==> config.mk <==
export PLATFORM = asap7
export DESIGN_NAME = snoop_responder_flat
export DESIGN_NICKNAME = d
export VERILOG_FILES = /design/src/rtl/snoop_responder_if.sv /design/src/rtl/snoop_responder.sv /design/src/flat_wrapper.sv
export SDC_FILE = /design/constraint.sdc
export NUM_CORES = 1
export LEC_CHECK = 0
export BUFFER_PORTS_ARGS = -buffer_cell BUFx4_ASAP7_75t_R
export CAP_MARGIN = 20
export CORE_UTILIZATION = 45
export CORNER = BC
export DETAILED_ROUTE_END_ITERATION = 8
export PLACE_DENSITY = 0.87
export SLEW_MARGIN = 10
export SYNTH_ARGS = -nofsm -noshare
export SYNTH_HDL_FRONTEND = slang
export SYNTH_SLANG_ARGS = --single-unit
==> constraint.sdc <==
# times in ps, capacitances in fF
create_clock -name clk -period 200 [get_ports clk]
set_input_delay 10 -clock clk [delete_from_list [all_inputs] [get_ports clk]]
set_output_delay 10 -clock clk [all_outputs]
set_load 1 [all_outputs]
==> src/rtl/snoop_responder_if.sv <==
// Snoop bus message seen by every cache: valid, source core, line address, bus_tx.
// bus_tx encoding: 0 BUS_RD, 1 BUS_RDX, 2 BUS_UPGR, 3 BUS_FLUSH.
interface snoop_responder_if #(
    parameter int unsigned XLEN  = 32,
    parameter int unsigned SRC_W = 2
);
    logic             valid;
    logic [SRC_W-1:0] source;
    logic [XLEN-1:0]  addr;
    logic [1:0]       bus_tx;

    modport master (output valid, source, addr, bus_tx);
    modport slave  (input  valid, source, addr, bus_tx);
endinterface

==> src/rtl/snoop_responder.sv <==
// Per-core MESI snoop responder: filters own traffic, looks up the line state,
// applies the snoop transition, answers shared/dirty and sequences a dirty flush.
// MESI encoding on tag_state/state_wr_val: 0 I, 1 S, 2 E, 3 M.
// Optional statistics outputs hit_cnt/flush_cnt are built when SNOOP_STATS_EN is defined.
module snoop_responder #(
    parameter int unsigned CPU_ID      = 0,
    parameter int unsigned SHARED_HOLD = 1,
    parameter int unsigned XLEN        = 32,
    parameter int unsigned SRC_W       = 2
) (
    input  logic                clk,
    input  logic                rst,
    snoop_responder_if.slave    bus_msg,
    output logic                snoop_busy,
    output logic                tag_req,
    output logic [XLEN-1:0]     tag_addr,
    input  logic [1:0]          tag_state,
    output logic                state_wr,
    output logic [1:0]          state_wr_val,
    output logic                flush_req,
    input  logic                flush_ack,
    output logic                snoop_shared,
    output logic                snoop_dirty,
    output logic                protocol_err
`ifdef SNOOP_STATS_EN
    ,
    output logic [15:0]         hit_cnt,
    output logic [15:0]         flush_cnt
`endif
);
    typedef enum logic [1:0] {MESI_I = 2'd0, MESI_S = 2'd1, MESI_E = 2'd2, MESI_M = 2'd3} mesi_t;
    typedef enum logic [1:0] {BUS_RD = 2'd0, BUS_RDX = 2'd1, BUS_UPGR = 2'd2, BUS_FLUSH = 2'd3} bus_tx_t;
    typedef enum logic [1:0] {IDLE, LOOKUP, RESOLVE, FLUSH} state_t;

    localparam int unsigned HW = (SHARED_HOLD < 2) ? 1 : $clog2(SHARED_HOLD);

    state_t          state, state_nx;
    logic [XLEN-1:0] addr_q;
    bus_tx_t         tx_q;
    mesi_t           old_q;
    mesi_t           new_st;
    logic            upgr_err;
    logic            snoop_in;
    logic            accept;
    logic [HW-1:0]   hold_cnt;
    logic            hold_sh;
    logic            hold_dt;
    logic            hit;

    // A snoopable message from another core; rst gates accept so outputs stay 0 in reset.
    always_comb begin
        snoop_in = bus_msg.valid && (bus_msg.source != SRC_W'(CPU_ID)) &&
                   (bus_tx_t'(bus_msg.bus_tx) != BUS_FLUSH);
        accept   = (state == IDLE) && snoop_in && !rst;
        tag_addr = accept ? bus_msg.addr : addr_q;
        hit      = (old_q != MESI_I);
    end

    // MESI snoop transition for the captured transaction and looked-up state.
    always_comb begin
        new_st   = old_q;
        upgr_err = 1'b0;
        case (tx_q)
            BUS_RD:   new_st = (old_q == MESI_I) ? MESI_I : MESI_S;
            BUS_RDX:  new_st = MESI_I;
            BUS_UPGR: begin
                new_st   = MESI_I;
                upgr_err = (old_q == MESI_M) || (old_q == MESI_E);
            end
            default:  new_st = old_q;
        endcase
    end

    // State register.
    always_ff @(posedge clk or posedge rst) begin
        if (rst) state <= IDLE;
        else     state <= state_nx;
    end

    // Next-state and handshake outputs.
    always_comb begin
        state_nx     = state;
        snoop_busy   = 1'b1;
        tag_req      = 1'b0;
        state_wr     = 1'b0;
        state_wr_val = MESI_I;
        flush_req    = 1'b0;
        protocol_err = 1'b0;
        case (state)
            IDLE: begin
                snoop_busy = accept;
                tag_req    = accept;
                if (accept) state_nx = LOOKUP;
            end
            LOOKUP: begin
                protocol_err = snoop_in;
                state_nx     = RESOLVE;
            end
            RESOLVE: begin
                state_wr     = !upgr_err && (new_st != old_q);
                state_wr_val = state_wr ? new_st : MESI_I;
                protocol_err = snoop_in || upgr_err;
                state_nx     = (!upgr_err && old_q == MESI_M) ? FLUSH : IDLE;
            end
            FLUSH: begin
                flush_req    = 1'b1;
                protocol_err = snoop_in;
                if (flush_ack) state_nx = IDLE;
            end
            default: state_nx = IDLE;
        endcase
    end

    // Capture the accepted message and the looked-up line state.
    always_ff @(posedge clk or posedge rst) begin
        if (rst) begin
            addr_q <= '0;
            tx_q   <= BUS_RD;
            old_q  <= MESI_I;
        end else begin
            if (accept) begin
                addr_q <= bus_msg.addr;
                tx_q   <= bus_tx_t'(bus_msg.bus_tx);
            end
            if (state == LOOKUP) old_q <= mesi_t'(tag_state);
        end
    end

    // The RESOLVE cycle drives shared/dirty directly; the counter extends them SHARED_HOLD-1 more cycles.
    always_ff @(posedge clk or posedge rst) begin
        if (rst) begin
            hold_cnt <= '0;
            hold_sh  <= 1'b0;
            hold_dt  <= 1'b0;
        end else if (state == RESOLVE) begin
            hold_cnt <= HW'(SHARED_HOLD - 1);
            hold_sh  <= hit;
            hold_dt  <= (old_q == MESI_M);
        end else if (hold_cnt != '0) begin
            hold_cnt <= hold_cnt - 1'b1;
        end
    end

    // Shared/dirty response.
    always_comb begin
        if (state == RESOLVE) begin
            snoop_shared = hit;
            snoop_dirty  = (old_q == MESI_M);
        end else begin
            snoop_shared = (hold_cnt != '0) && hold_sh;
            snoop_dirty  = (hold_cnt != '0) && hold_dt;
        end
    end

`ifdef SNOOP_STATS_EN
    // Saturating hit and flush counters.
    always_ff @(posedge clk or posedge rst) begin
        if (rst) begin
            hit_cnt   <= '0;
            flush_cnt <= '0;
        end else begin
            if (state == RESOLVE && hit && hit_cnt != '1) hit_cnt <= hit_cnt + 1'b1;
            if (state == FLUSH && flush_ack && flush_cnt != '1) flush_cnt <= flush_cnt + 1'b1;
        end
    end
`endif
endmodule
==> src/flat_wrapper.sv <==
// flat-port wrapper written by rule: the top's interface ports become plain ports
module snoop_responder_flat 
#(
    parameter int unsigned CPU_ID      = 0,
    parameter int unsigned SHARED_HOLD = 1,
    parameter int unsigned XLEN        = 32,
    parameter int unsigned SRC_W       = 2
)
  (clk, rst, snoop_busy, tag_req, tag_addr, tag_state, state_wr, state_wr_val, flush_req, flush_ack, snoop_shared, snoop_dirty, protocol_err, bus_msg_valid, bus_msg_source, bus_msg_addr, bus_msg_bus_tx);
  snoop_responder_if #(.XLEN(XLEN), .SRC_W(SRC_W)) bus_msg_i ();
  input  logic clk;
  input  logic rst;
  output logic snoop_busy;
  output logic tag_req;
  output logic [XLEN-1:0] tag_addr;
  input  logic [1:0] tag_state;
  output logic state_wr;
  output logic [1:0] state_wr_val;
  output logic flush_req;
  input  logic flush_ack;
  output logic snoop_shared;
  output logic snoop_dirty;
  output logic protocol_err;
  input wire logic [$bits(bus_msg_i.valid)-1:0] bus_msg_valid;
  input wire logic [$bits(bus_msg_i.source)-1:0] bus_msg_source;
  input wire logic [$bits(bus_msg_i.addr)-1:0] bus_msg_addr;
  input wire logic [$bits(bus_msg_i.bus_tx)-1:0] bus_msg_bus_tx;
  assign bus_msg_i.valid = bus_msg_valid;
  assign bus_msg_i.source = bus_msg_source;
  assign bus_msg_i.addr = bus_msg_addr;
  assign bus_msg_i.bus_tx = bus_msg_bus_tx;
  snoop_responder #(.CPU_ID(CPU_ID), .SHARED_HOLD(SHARED_HOLD), .XLEN(XLEN), .SRC_W(SRC_W)) u_core (.clk(clk), .rst(rst), .bus_msg(bus_msg_i), .snoop_busy(snoop_busy), .tag_req(tag_req), .tag_addr(tag_addr), .tag_state(tag_state), .state_wr(state_wr), .state_wr_val(state_wr_val), .flush_req(flush_req), .flush_ack(flush_ack), .snoop_shared(snoop_shared), .snoop_dirty(snoop_dirty), .protocol_err(protocol_err));
endmodule
==> PnR_summary.wiki, run 1 <==
{| class="wikitable"
! Metric !! Value
|-
| Run status || finished, violations left
|-
| Failing checks || negative setup slack
|-
| Element type at the critical path start || flip-flop
|-
| Reg clk slew, reported paths || 26 ps
|-
| Worst setup slack after layout || -4.68 ps
|-
| Synth Flop Type || DFFASRHQNx1_ASAP7_75t_R
|-
| Synthesis-to-finish area growth || 57.6%
|-
| Mean routed wirelength per cell || between 1.5 and 2 um
|-
| Number of placed I/O pins || just over 80
|-
| Total GRT Usage || 0.0842
|-
| Number of sinks handled by clock tree synthesis || 38
|-
| Ranking of synthesized cells by instance count || INVx1_ASAP7_75t_R (41), DFFASRHQNx1_ASAP7_75t_R (38), AND3x1_ASAP7_75t_R (34)
|-
| Hold slack final || approximately 3.3 ps
|-
| Filler Cell Count || 310
|-
| Top-area cell type share of the netlist area || 0.540
|-
| Worst-path maximum fanout || 11
|-
| Synth Warn # || 1
|-
| Flop and latch count out of synthesis || 38
|-
| Worst clock skew || slightly below 4 ps
|-
| Final core utilization || 0.725
|-
| Number of max-cap violations || 0
|-
| Transition time at the pin with the least slew margin || 82.8 ps
|-
| R2R cell count || 4
|-
| Remaining global-route overflow || 0
|-
| Global-route wire length before repair || 1040 um
|-
| Vert. Die Dim || 9.70 um
|-
| Leak || roughly 21 nW
|-
| Maximum number of pins on one net before global-route repair || 39
|-
| Detailed-routing wirelength on M2 || around 240 um
|-
| Unrepaired setup endpoints after global routing || true
|-
| Half-perimeter wire length of the detailed placement result || about 460 um
|-
| Starting density of the core || 0.460
|-
| Final Routed Wirelength || roughly 660 um
|-
| Total setup violations reported at the end of the flow || 30
|-
| Number of CTS-inserted buffers || 5
|-
| Number of antenna cells inserted || 0
|-
| Power density over cell area || about 37,000 nW/um2
|-
| Fraction of layout instances using a drive strength above 1 || 0.497
|-
| Number of unique standard cell types used by synthesis || 24
|-
| Final weighted congestion of routability-driven global placement || between 0.5 and 0.6
|-
| CTS tree || built
|-
| Endpoint kind of the worst setup timing path || output port
|-
| Hold worst-path end || u_core.state[0]
|-
| Final Net Count || approximately 390
|-
| Final Hold Viols || 0
|-
| Hold Crit Start || flush_ack
|-
| Class of the worst hold path || input pin to flip-flop
|-
| Detailed-route vias per instance || ~5.7
|-
| Register-to-Register Setup Slack || about 40 ps
|-
| Drt initial violations || between 40 and 50
|-
| Area of the multi-input gates || between 9 and 10 um2
|-
| Row Count || 28
|-
| Reg2reg start || u_core.state[1]
|-
| Maximum clock frequency || between 4 and 5 GHz
|-
| Synth area leader || DFFASRHQNx1_ASAP7_75t_R
|-
| Routed Antenna Nets || 0
|-
| Synth Cell Area || ~27 um2
|-
| M3 wire length || approximately 310 um
|-
| Data arrival time of the critical path || 195 ps
|-
| Worst max-slew margin expressed relative to the limit || 0.741
|-
| Detailed-route via count || 2,334
|-
| Number of input and output port buffers inserted || 81
|-
| Depth of the CTS H-tree || 2
|-
| Die ar. || 94.1 um2
|-
| Tmin final || 205 ps
|-
| Required time worst endpoint || 190 ps
|-
| Synth async-reset ratio || 1.00
|-
| Overall die width || ~9.7 um
|-
| DRC violation count after routing || 0
|-
| Clock latency reported for the late side of the worst-skew pair || 38 ps
|-
| Final period util || 1.02
|-
| Worst voltage drop across the vdd grid || between 7 and 8 mV
|-
| Average size of a mapped cell || 0.141 um2
|-
| Worst Hold Path Cells || 4
|-
| Setup Buffers After CTS || 0
|-
| Setup_tns || -81.9 ps
|-
| Area taken by flip-flops and latches || 14.4 um2
|-
| Worst R2R End || u_core.state[0]
|-
| Cell with the most instances after synthesis || INVx1_ASAP7_75t_R
|-
| Placeable core region || 58.0 um2
|-
| Sequential cell area fraction in the yosys report || 0.540
|-
| Vias in the first global route || approximately 2,300
|-
| Power, Total || 1.54 mW
|-
| Buffers from clock root to sink, at most || 2
|-
| Detailed-routed wire length on M4 || 71 um
|-
| First-pass DRT Iterations || 3
|-
| CTS root buf || BUFx2_ASAP7_75t_R
|-
| Ranking of synthesized cells by area || DFFASRHQNx1_ASAP7_75t_R (54%), AND3x1_ASAP7_75t_R (11%), AO21x2_ASAP7_75t_R (8.8%)
|-
| Cell count after synthesis || 189
|-
| CP Class || flip-flop to output port
|-
| Final-report max-slew violation count || 0
|}
==> worst max-delay path, cell delays in order, from the launching register on <==
cell                     delay, ps
DFFASRHQNx1_ASAP7_75t_R         48
AND5x2_ASAP7_75t_R              34
NAND2x2_ASAP7_75t_R             12
BUFx4f_ASAP7_75t_R              21
AO21x2_ASAP7_75t_R              21
BUFx4_ASAP7_75t_R               19
==> power breakdown <==
part / switching [mW] / total, mW / leakage [nW] / internal [mW]
logic: 0.321 / 0.795 / 16.4 / 0.474
clock network: 0.0932 / 0.189 / 0.641 / 0.0961
registers: 0.0616 / 0.554 / 4.35 / 0.493
==> cell usage in the layout (no fill, tap or decap), types with 2 or more instances in the layout <==
cell type and count:
INVx1_ASAP7_75t_R 39, NAND2x1_ASAP7_75t_R 3, TIEHIx1_ASAP7_75t_R 38, OR3x1_ASAP7_75t_R 5
BUFx4f_ASAP7_75t_R 17, BUFx2_ASAP7_75t_R 43, AO21x1_ASAP7_75t_R 13, BUFx4_ASAP7_75t_R 65
AO21x2_ASAP7_75t_R 23, BUFx6f_ASAP7_75t_R 4, AND2x2_ASAP7_75t_R 3, DFFASRHQNx1_ASAP7_75t_R 38
INVx2_ASAP7_75t_R 2, BUFx3_ASAP7_75t_R 5, AND3x1_ASAP7_75t_R 34, OA21x2_ASAP7_75t_R 6
==> routing by layer <==
metal / up-vias / GRT usage / share of wire
M6: 0 / 0 / 0
M5: 0 / 0.0347 / 0.056
M3: 173 / 0.165 / 0.47
M1: 888 / - / -
M7: - / 0 / 0
M4: 45 / 0.0375 / 0.11
M2: 1228 / 0.176 / 0.37
==> cells by family (layout without fill, tap and decap cells) <==
logic type	after synthesis	after routing	synth area share
AOI/OAI and AO/OA	44	44	0.163
buffers and inverters	53	177	0.109
DFF	38	38	0.540
other	2	39	0.00328
and+or+nand+nor	52	52	0.184
==> flip-flops by register name, indices dropped and copies added (netlist names) <==
signal         flops
u_core.state       2
u_core.tx_q        2
u_core.old_q       2
u_core.addr_q     32
==> final cells by class <==
type | count | share of cell area
timing repair buffer | 128 | 0.294
tie | 39 | 0.0406
clock buffer | 8 | 0.0201
multi-input combinational | 96 | 0.221
tap | 56 | 0.0389
sequential | 38 | 0.343
inverter | 41 | 0.0434
==> timing repair <==
action / 4_1_cts / 5_1_grt
setup endpoints to repair: 34 / 36
endpoints found under the hold margin: 35 / 3
cloned: 1 / 1
hold buffers: 34 / 3
pin swaps: 1 / 0
resized for setup: 23 / 5
==> metrics by stage <==
step	instances	instance area (um2)	worst slack, ps
3_3_place_gp	359	37.8	35.1
6_report	406	42.0	-4.68
3_5_place_dp	359	37.8	32.0
5_1_grt	406	42.0	-11.9
4_1_cts	402	41.6	-4.36
2_1_floorplan	226	28.3	30.6
==> worst max-delay path by stage <==
stage,from,to,slack [ps],depth (start not counted)
after floorplan,rst,u_core.addr_q[4],31,5
after global placement,bus_msg_source[0],tag_addr[3],35,7
after detailed placement,bus_msg_bus_tx[1],tag_addr[31],32,7
after CTS,u_core.state[0],tag_addr[16],-4,5
after global routing,u_core.state[0],tag_addr[31],-12,5
final,u_core.state[0],tag_addr[7],-5,5
Note: power is estimated with default switching activity, not from simulation.
==> run 2: changes to the inputs <==
- RECOVER_POWER: not set -> 100
==> run 2 against run 1 <==
Sequential share of layout area is essentially flat; count of clock-buffer cells in the layout unchanged; clock power is essentially flat; final area about the same; the run still ends with negative setup slack unresolved; critical endpoint unchanged; clock skew stayed put; sequential cell count stayed put; hold slack is the same; die area unchanged.
==> PnR_summary.wiki, run 2 (same netlist as run 1, synthesis figures left out) <==
{| class="wikitable"
! Metric !! Value
|-
| Run status || finished, violations left
|-
| Failing checks || negative setup slack
|-
| Worst-path maximum fanout || 11
|-
| Worst max-slew margin expressed relative to the limit || 0.625
|-
| Number of sinks handled by clock tree synthesis || 38
|-
| Power density over cell area || 36,600 nW/um2
|-
| Drt initial violations || between 40 and 50
|-
| Global-route wire length before repair || between 1000 and 1500 um
|-
| Element type at the critical path start || flip-flop
|-
| CP Class || flip-flop to output port
|-
| Number of placed I/O pins || 83
|-
| Class of the worst hold path || input pin to flip-flop
|-
| Fraction of layout instances using a drive strength above 1 || 0.494
|-
| CTS root buf || BUFx2_ASAP7_75t_R
|-
| Detailed-route via count || ~2,300
|-
| Number of CTS-inserted buffers || 5
|-
| Final weighted congestion of routability-driven global placement || ~0.54
|-
| Worst voltage drop across the vdd grid || 7.27 mV
|-
| R2R cell count || 4
|-
| Transition time at the pin with the least slew margin || 120 ps
|-
| Most common library cell in the layout ignoring fill and taps || BUFx4_ASAP7_75t_R
|-
| Half-perimeter wire length of the detailed placement result || ~460 um
|-
| Worst setup slack after layout || -4.68 ps
|-
| Depth of the CTS H-tree || 2
|-
| Final Net Count || a little under 400
|-
| Worst Hold Path Cells || 4
|-
| Tmin final || 205 ps
|-
| Number of flip-flops in the largest register || 32
|-
| Top library cells by usage in the layout, fill and taps aside || BUFx4_ASAP7_75t_R (65), BUFx2_ASAP7_75t_R (44), INVx1_ASAP7_75t_R (40)
|-
| Leak || roughly 21 nW
|-
| Routed Antenna Nets || 0
|-
| Clock latency reported for the late side of the worst-skew pair || 38 ps
|-
| Filler Cell Count || 310
|-
| Cell type of the slowest stage on the worst timing path || DFFASRHQNx1_ASAP7_75t_R
|-
| DRC violation count after routing || 0
|-
| Critical path cell sequence || AND5x2 -> NAND2x2 -> BUFx4f -> AO21x2 -> BUFx4
|-
| Pre-CTS WS || around 32 ps
|-
| First-pass DRT Iterations || 3
|-
| CTS tree || built
|-
| Final Hold Viols || 0
|-
| Maximum number of pins on one net before global-route repair || 39
|-
| Biggest cell delay along the critical path || ~48 ps
|-
| Total setup violations reported at the end of the flow || 30
|-
| Final-report max-slew violation count || 0
|-
| Buffers from clock root to sink, at most || 2
|-
| Maximum clock frequency || just under 5 GHz
|-
| Detailed-routing wirelength on M2 || 244 um
|-
| Total GRT Usage || 0.0842
|-
| Final Routed Wirelength || 664 um
|-
| Mean routed wirelength per cell || around 1.6 um
|-
| Row Count || 28
|-
| Required time worst endpoint || about 190 ps
|-
| Synthesis-to-finish area growth || 57.5%
|-
| Final period util || 1.02
|-
| Number of max-cap violations || 0
|-
| Placeable core region || between 50 and 60 um2
|-
| Reg clk slew, reported paths || approximately 26 ps
|-
| Setup Buffers After CTS || 0
|-
| Die ar. || roughly 94 um2
|-
| Register containing the most flip-flops in the final layout || u_core.addr_q
|-
| Area of the multi-input gates || 9.27 um2
|-
| Overall die width || 9.70 um
|-
| Hold slack final || ~3.3 ps
|-
| Vert. Die Dim || a little under 10 um
|-
| Endpoint kind of the worst setup timing path || output port
|-
| Detailed-route vias per instance || 5.75
|-
| Starting density of the core || 0.460
|-
| Worst clock skew || between 3 and 4 ps
|-
| Final core utilization || 0.724
|-
| Unrepaired setup endpoints after global routing || true
|-
| Area taken by flip-flops and latches || about 14 um2
|-
| Power, Total || approximately 1.5 mW
|-
| Data arrival time of the critical path || around 190 ps
|-
| Vias in the first global route || 2,316
|-
| Number of input and output port buffers inserted || about 80
|-
| M3 wire length || 310 um
|-
| Detailed-routed wire length on M4 || 71 um
|-
| Remaining global-route overflow || 0
|-
| Number of antenna cells inserted || 0
|}
[run 2: cell types whose count changed in the layout (fill, tap and decap cells not counted)]
cell / previous run / this run
BUFx3_ASAP7_75t_R: 5 / 4
INVx1_ASAP7_75t_R: 39 / 40
INVx2_ASAP7_75t_R: 2 / 1
BUFx2_ASAP7_75t_R: 43 / 44
[run 2: final timing paths]
check	from	slack [ps]	to
min reg2reg	u_core.addr_q[24]	48	u_core.addr_q[24]
max in group asynchronous	rst	157	u_core.addr_q[7]
max	u_core.state[0]	-5	tag_addr[7]
max reg2reg	u_core.state[1]	40	u_core.state[0]
min	flush_ack	3	u_core.state[0]
min in group asynchronous	rst	20	u_core.addr_q[1]
[run 2: area by class of cell]
class	instances	area share
tie	39	0.0406
timing repair buffer	128	0.293
inverter	41	0.0431
sequential	38	0.343
tap	56	0.0389
multi-input combinational	96	0.221
clock buffer	8	0.0201
[run 2: timing repair]
| action | 4_1_cts | 5_1_grt |
|---|---|---|
| gates cloned | 1 | 1 |
| gates resized for setup | 23 | 5 |
| hold buffers | 34 | 3 |
| pin swaps | 1 | 0 |
| endpoints found under the setup margin | 34 | 36 |
| endpoints found under the hold margin | 35 | 3 |
[run 2: power by group]
part,switching [mW],total (mW),internal [mW]
registers,0.0616,0.555,0.493
logic,0.321,0.795,0.474
clock network,0.0932,0.189,0.0961
total,0.476,1.54,1.06
[run 2: layer usage]
| metal | global-route usage | vias up | share of wire |
|---|---|---|---|
| M4 | 0.0375 | 45 | 0.11 |
| M5 | 0.0347 | 0 | 0.056 |
| M2 | 0.176 | 1228 | 0.37 |
| M6 | 0 | 0 | 0 |
| M3 | 0.165 | 173 | 0.47 |
| M7 | 0 | - | 0 |
| M1 | - | 888 | - |
[run 2: worst max-delay path, delay by kind of cell, from the launching register on]
kind	cells	cell delay (ps)
and+or+nand+nor	2	46
AOI/OAI and AO/OA	1	21
DFF	1	48
buffers and inverters	2	40
[run 2: metrics by stage]
stage	area (um2)	setup TNS (ps)	instances
final	42.0	-81.9	406
after global routing	42.0	-299	406
after detailed placement	37.8	0	359
after floorplan	28.3	0	226
after CTS	41.6	-68.9	402
after global placement	37.8	0	359
==> run 3: changes to the inputs <==
- CORE_UTILIZATION: 45 -> 53
- PLACE_DENSITY: 0.87 -> 0.95
- SLEW_MARGIN: 10 -> not set
- clock period: 200 -> 255 ps (I/O delays scaled with it)
==> run 3 against run 2 <==
The run now ends clean; setup slack better by 21 ps; global-route usage is 0.93 points higher; register-to-register slack gained 34 ps; largest cell class unchanged; highest routed layer unchanged.
==> PnR_summary.wiki, run 3 (same netlist as run 1, synthesis figures left out) <==
{| class="wikitable"
! Metric !! Value
|-
| Run status || complete, no violations
|-
| Endpoint kind of the worst setup timing path || output port
|-
| Mean routed wirelength per cell || between 1.5 and 2 um
|-
| Number of antenna cells inserted || 0
|-
| Number of cells upsized or downsized after cts || 0
|-
| Leak || ~19 nW
|-
| Row Count || 25
|-
| Synthesis-to-finish area growth || 47.1%
|-
| Placeable core region || 47.4 um2
|-
| First-pass DRT Iterations || 4
|-
| Routed Antenna Nets || 0
|-
| Number of input and output port buffers inserted || 81
|-
| Cell type of the slowest stage on the worst timing path || DFFASRHQNx1_ASAP7_75t_R
|-
| Number of CTS-inserted buffers || 5
|-
| Most common library cell in the layout ignoring fill and taps || BUFx4_ASAP7_75t_R
|-
| CP Class || flip-flop to output port
|-
| DRC violation count after routing || 0
|-
| Reg clk slew, reported paths || roughly 25 ps
|-
| Detailed-route vias per instance || between 6 and 7
|-
| Final period util || 0.935
|-
| Overall die width || about 9 um
|-
| Worst max-slew margin expressed relative to the limit || 0.622
|-
| GR Util M2 || 0.201
|-
| Biggest cell delay along the critical path || 46 ps
|-
| Drt initial violations || 72
|-
| Final Routed Wirelength || ~630 um
|-
| Total GRT Usage || 0.0935
|-
| Global-route layer with the greatest usage || M2
|-
| Number of placed I/O pins || 83
|-
| CTS tree || built
|-
| Global Route M3 Usage || 0.175
|-
| Data arrival time of the critical path || 226 ps
|-
| Setup_tns || 0 ps
|-
| Die ar. || around 83 um2
|-
| Remaining global-route overflow || 0
|-
| Vias in the first global route || about 2,100
|-
| Register containing the most flip-flops in the final layout || u_core.addr_q
|-
| Half-perimeter wire length of the detailed placement result || roughly 450 um
|-
| Vert. Die Dim || roughly 9 um
|-
| Number of buffers inserted for hold repair after clock tree synthesis || 4
|-
| Clock latency reported for the late side of the worst-skew pair || between 30 and 40 ps
|-
| Element type at the critical path start || flip-flop
|-
| Required time worst endpoint || roughly 240 ps
|-
| Hold slack final || 1.57 ps
|-
| Worst voltage drop across the vdd grid || about 6.7 mV
|-
| Setup Buffers After CTS || 0
|-
| M4 track demand over resource in global routing || 0.0450
|-
| Final Net Count || ~370
|-
| Detailed-routing wirelength on M2 || between 150 and 200 um
|-
| Final weighted congestion of routability-driven global placement || 0.535
|-
| Detailed-routed wire length on M4 || between 90 and 100 um
|-
| Worst clock skew || ~4 ps
|-
| Maximum number of pins on one net before global-route repair || 39
|-
| Maximum clock frequency || approximately 4.2 GHz
|-
| Top library cells by usage in the layout, fill and taps aside || BUFx4_ASAP7_75t_R (81), INVx1_ASAP7_75t_R (41), DFFASRHQNx1_ASAP7_75t_R (38), TIEHIx1_ASAP7_75t_R (38), AND3x1_ASAP7_75t_R (34)
|-
| Transition time at the pin with the least slew margin || around 120 ps
|-
| Final Hold Viols || 0
|-
| Filler Cell Count || 220
|-
| Number of sinks handled by clock tree synthesis || 38
|-
| M3 wire length || 307 um
|-
| Final-report max-slew violation count || 0
|-
| Power density over cell area || roughly 30,000 nW/um2
|-
| Critical path cell sequence || AND5x1 -> BUFx3 -> AND3x1 -> AO21x1 -> BUFx4
|-
| Final core utilization || 0.828
|-
| Worst setup slack after layout || 16.6 ps
|-
| Number of max-cap violations || 0
|-
| Detailed-route via count || 2,294
|-
| Tmin final || around 240 ps
|-
| Fraction of layout instances using a drive strength above 1 || 0.449
|-
| Class of the worst hold path || input pin to flip-flop
|-
| Unrepaired setup endpoints after global routing || false
|-
| Global-route wire length before repair || between 900 and 1000 um
|-
| Buffers from clock root to sink, at most || 2
|-
| CTS root buf || BUFx2_ASAP7_75t_R
|-
| Number of flip-flops in the largest register || 32
|-
| Pre-CTS WS || between 60 and 70 ps
|-
| Worst-path maximum fanout || 35
|-
| Starting density of the core || 0.563
|-
| Total setup violations reported at the end of the flow || 0
|-
| Depth of the CTS H-tree || 2
|}
run 3: stage by stage:
stage          power (mW)  instance area [um2]  std cells
5_1_grt              1.21                 39.2        375
6_report             1.17                 39.2        375
3_5_place_dp         1.03                 37.3        350
3_3_place_gp         1.02                 37.3        350
4_1_cts              1.17                 38.5        362
2_1_floorplan       0.775                 28.3        226
run 3: report_power, final:
part / switching, mW / internal, mW / total, mW
clock: 0.0710 / 0.0754 / 0.146
combinational: 0.238 / 0.355 / 0.593
sequential: 0.0466 / 0.387 / 0.433
total: 0.356 / 0.817 / 1.17
run 3: path summary, 6_finish.rpt:
| check | slack [ps] | from | endpoint | cells after the start |
|---|---|---|---|---|
| min reg2reg | 48 | u_core.addr_q[24] | u_core.addr_q[24] | 2 |
| max | 17 | u_core.state[0] | tag_addr[3] | 5 |
| max in group asynchronous | 206 | rst | u_core.addr_q[31] | 3 |
| min | 2 | bus_msg_addr[30] | u_core.addr_q[30] | 3 |
| max reg2reg | 74 | u_core.state[0] | u_core.addr_q[4] | 4 |
| min in group asynchronous | 20 | rst | u_core.tx_q[1] | 3 |
run 3: routing by layer:
| metal | share of wire | vias up |
|---|---|---|
| M7 | 0 | - |
| M6 | 0 | 0 |
| M5 | 0.064 | 0 |
| M4 | 0.15 | 47 |
| M3 | 0.49 | 223 |
| M2 | 0.30 | 1186 |
| M1 | - | 838 |
run 3: final cells by class:
class	count	area [um2]	area share
multi-input combinational	96	9.10	0.232
tap	50	1.46	0.0372
inverter	41	1.79	0.0457
sequential	38	14.4	0.367
tie	39	1.71	0.0435
timing repair buffer	103	9.91	0.253
clock buffer	8	0.846	0.0216
run 3: critical path, delay by kind of cell, from the launching register on:
family,cells,cell delay [ps]
buf+inv,2,54
compound gates,1,14
simple gates,2,60
flops,1,46
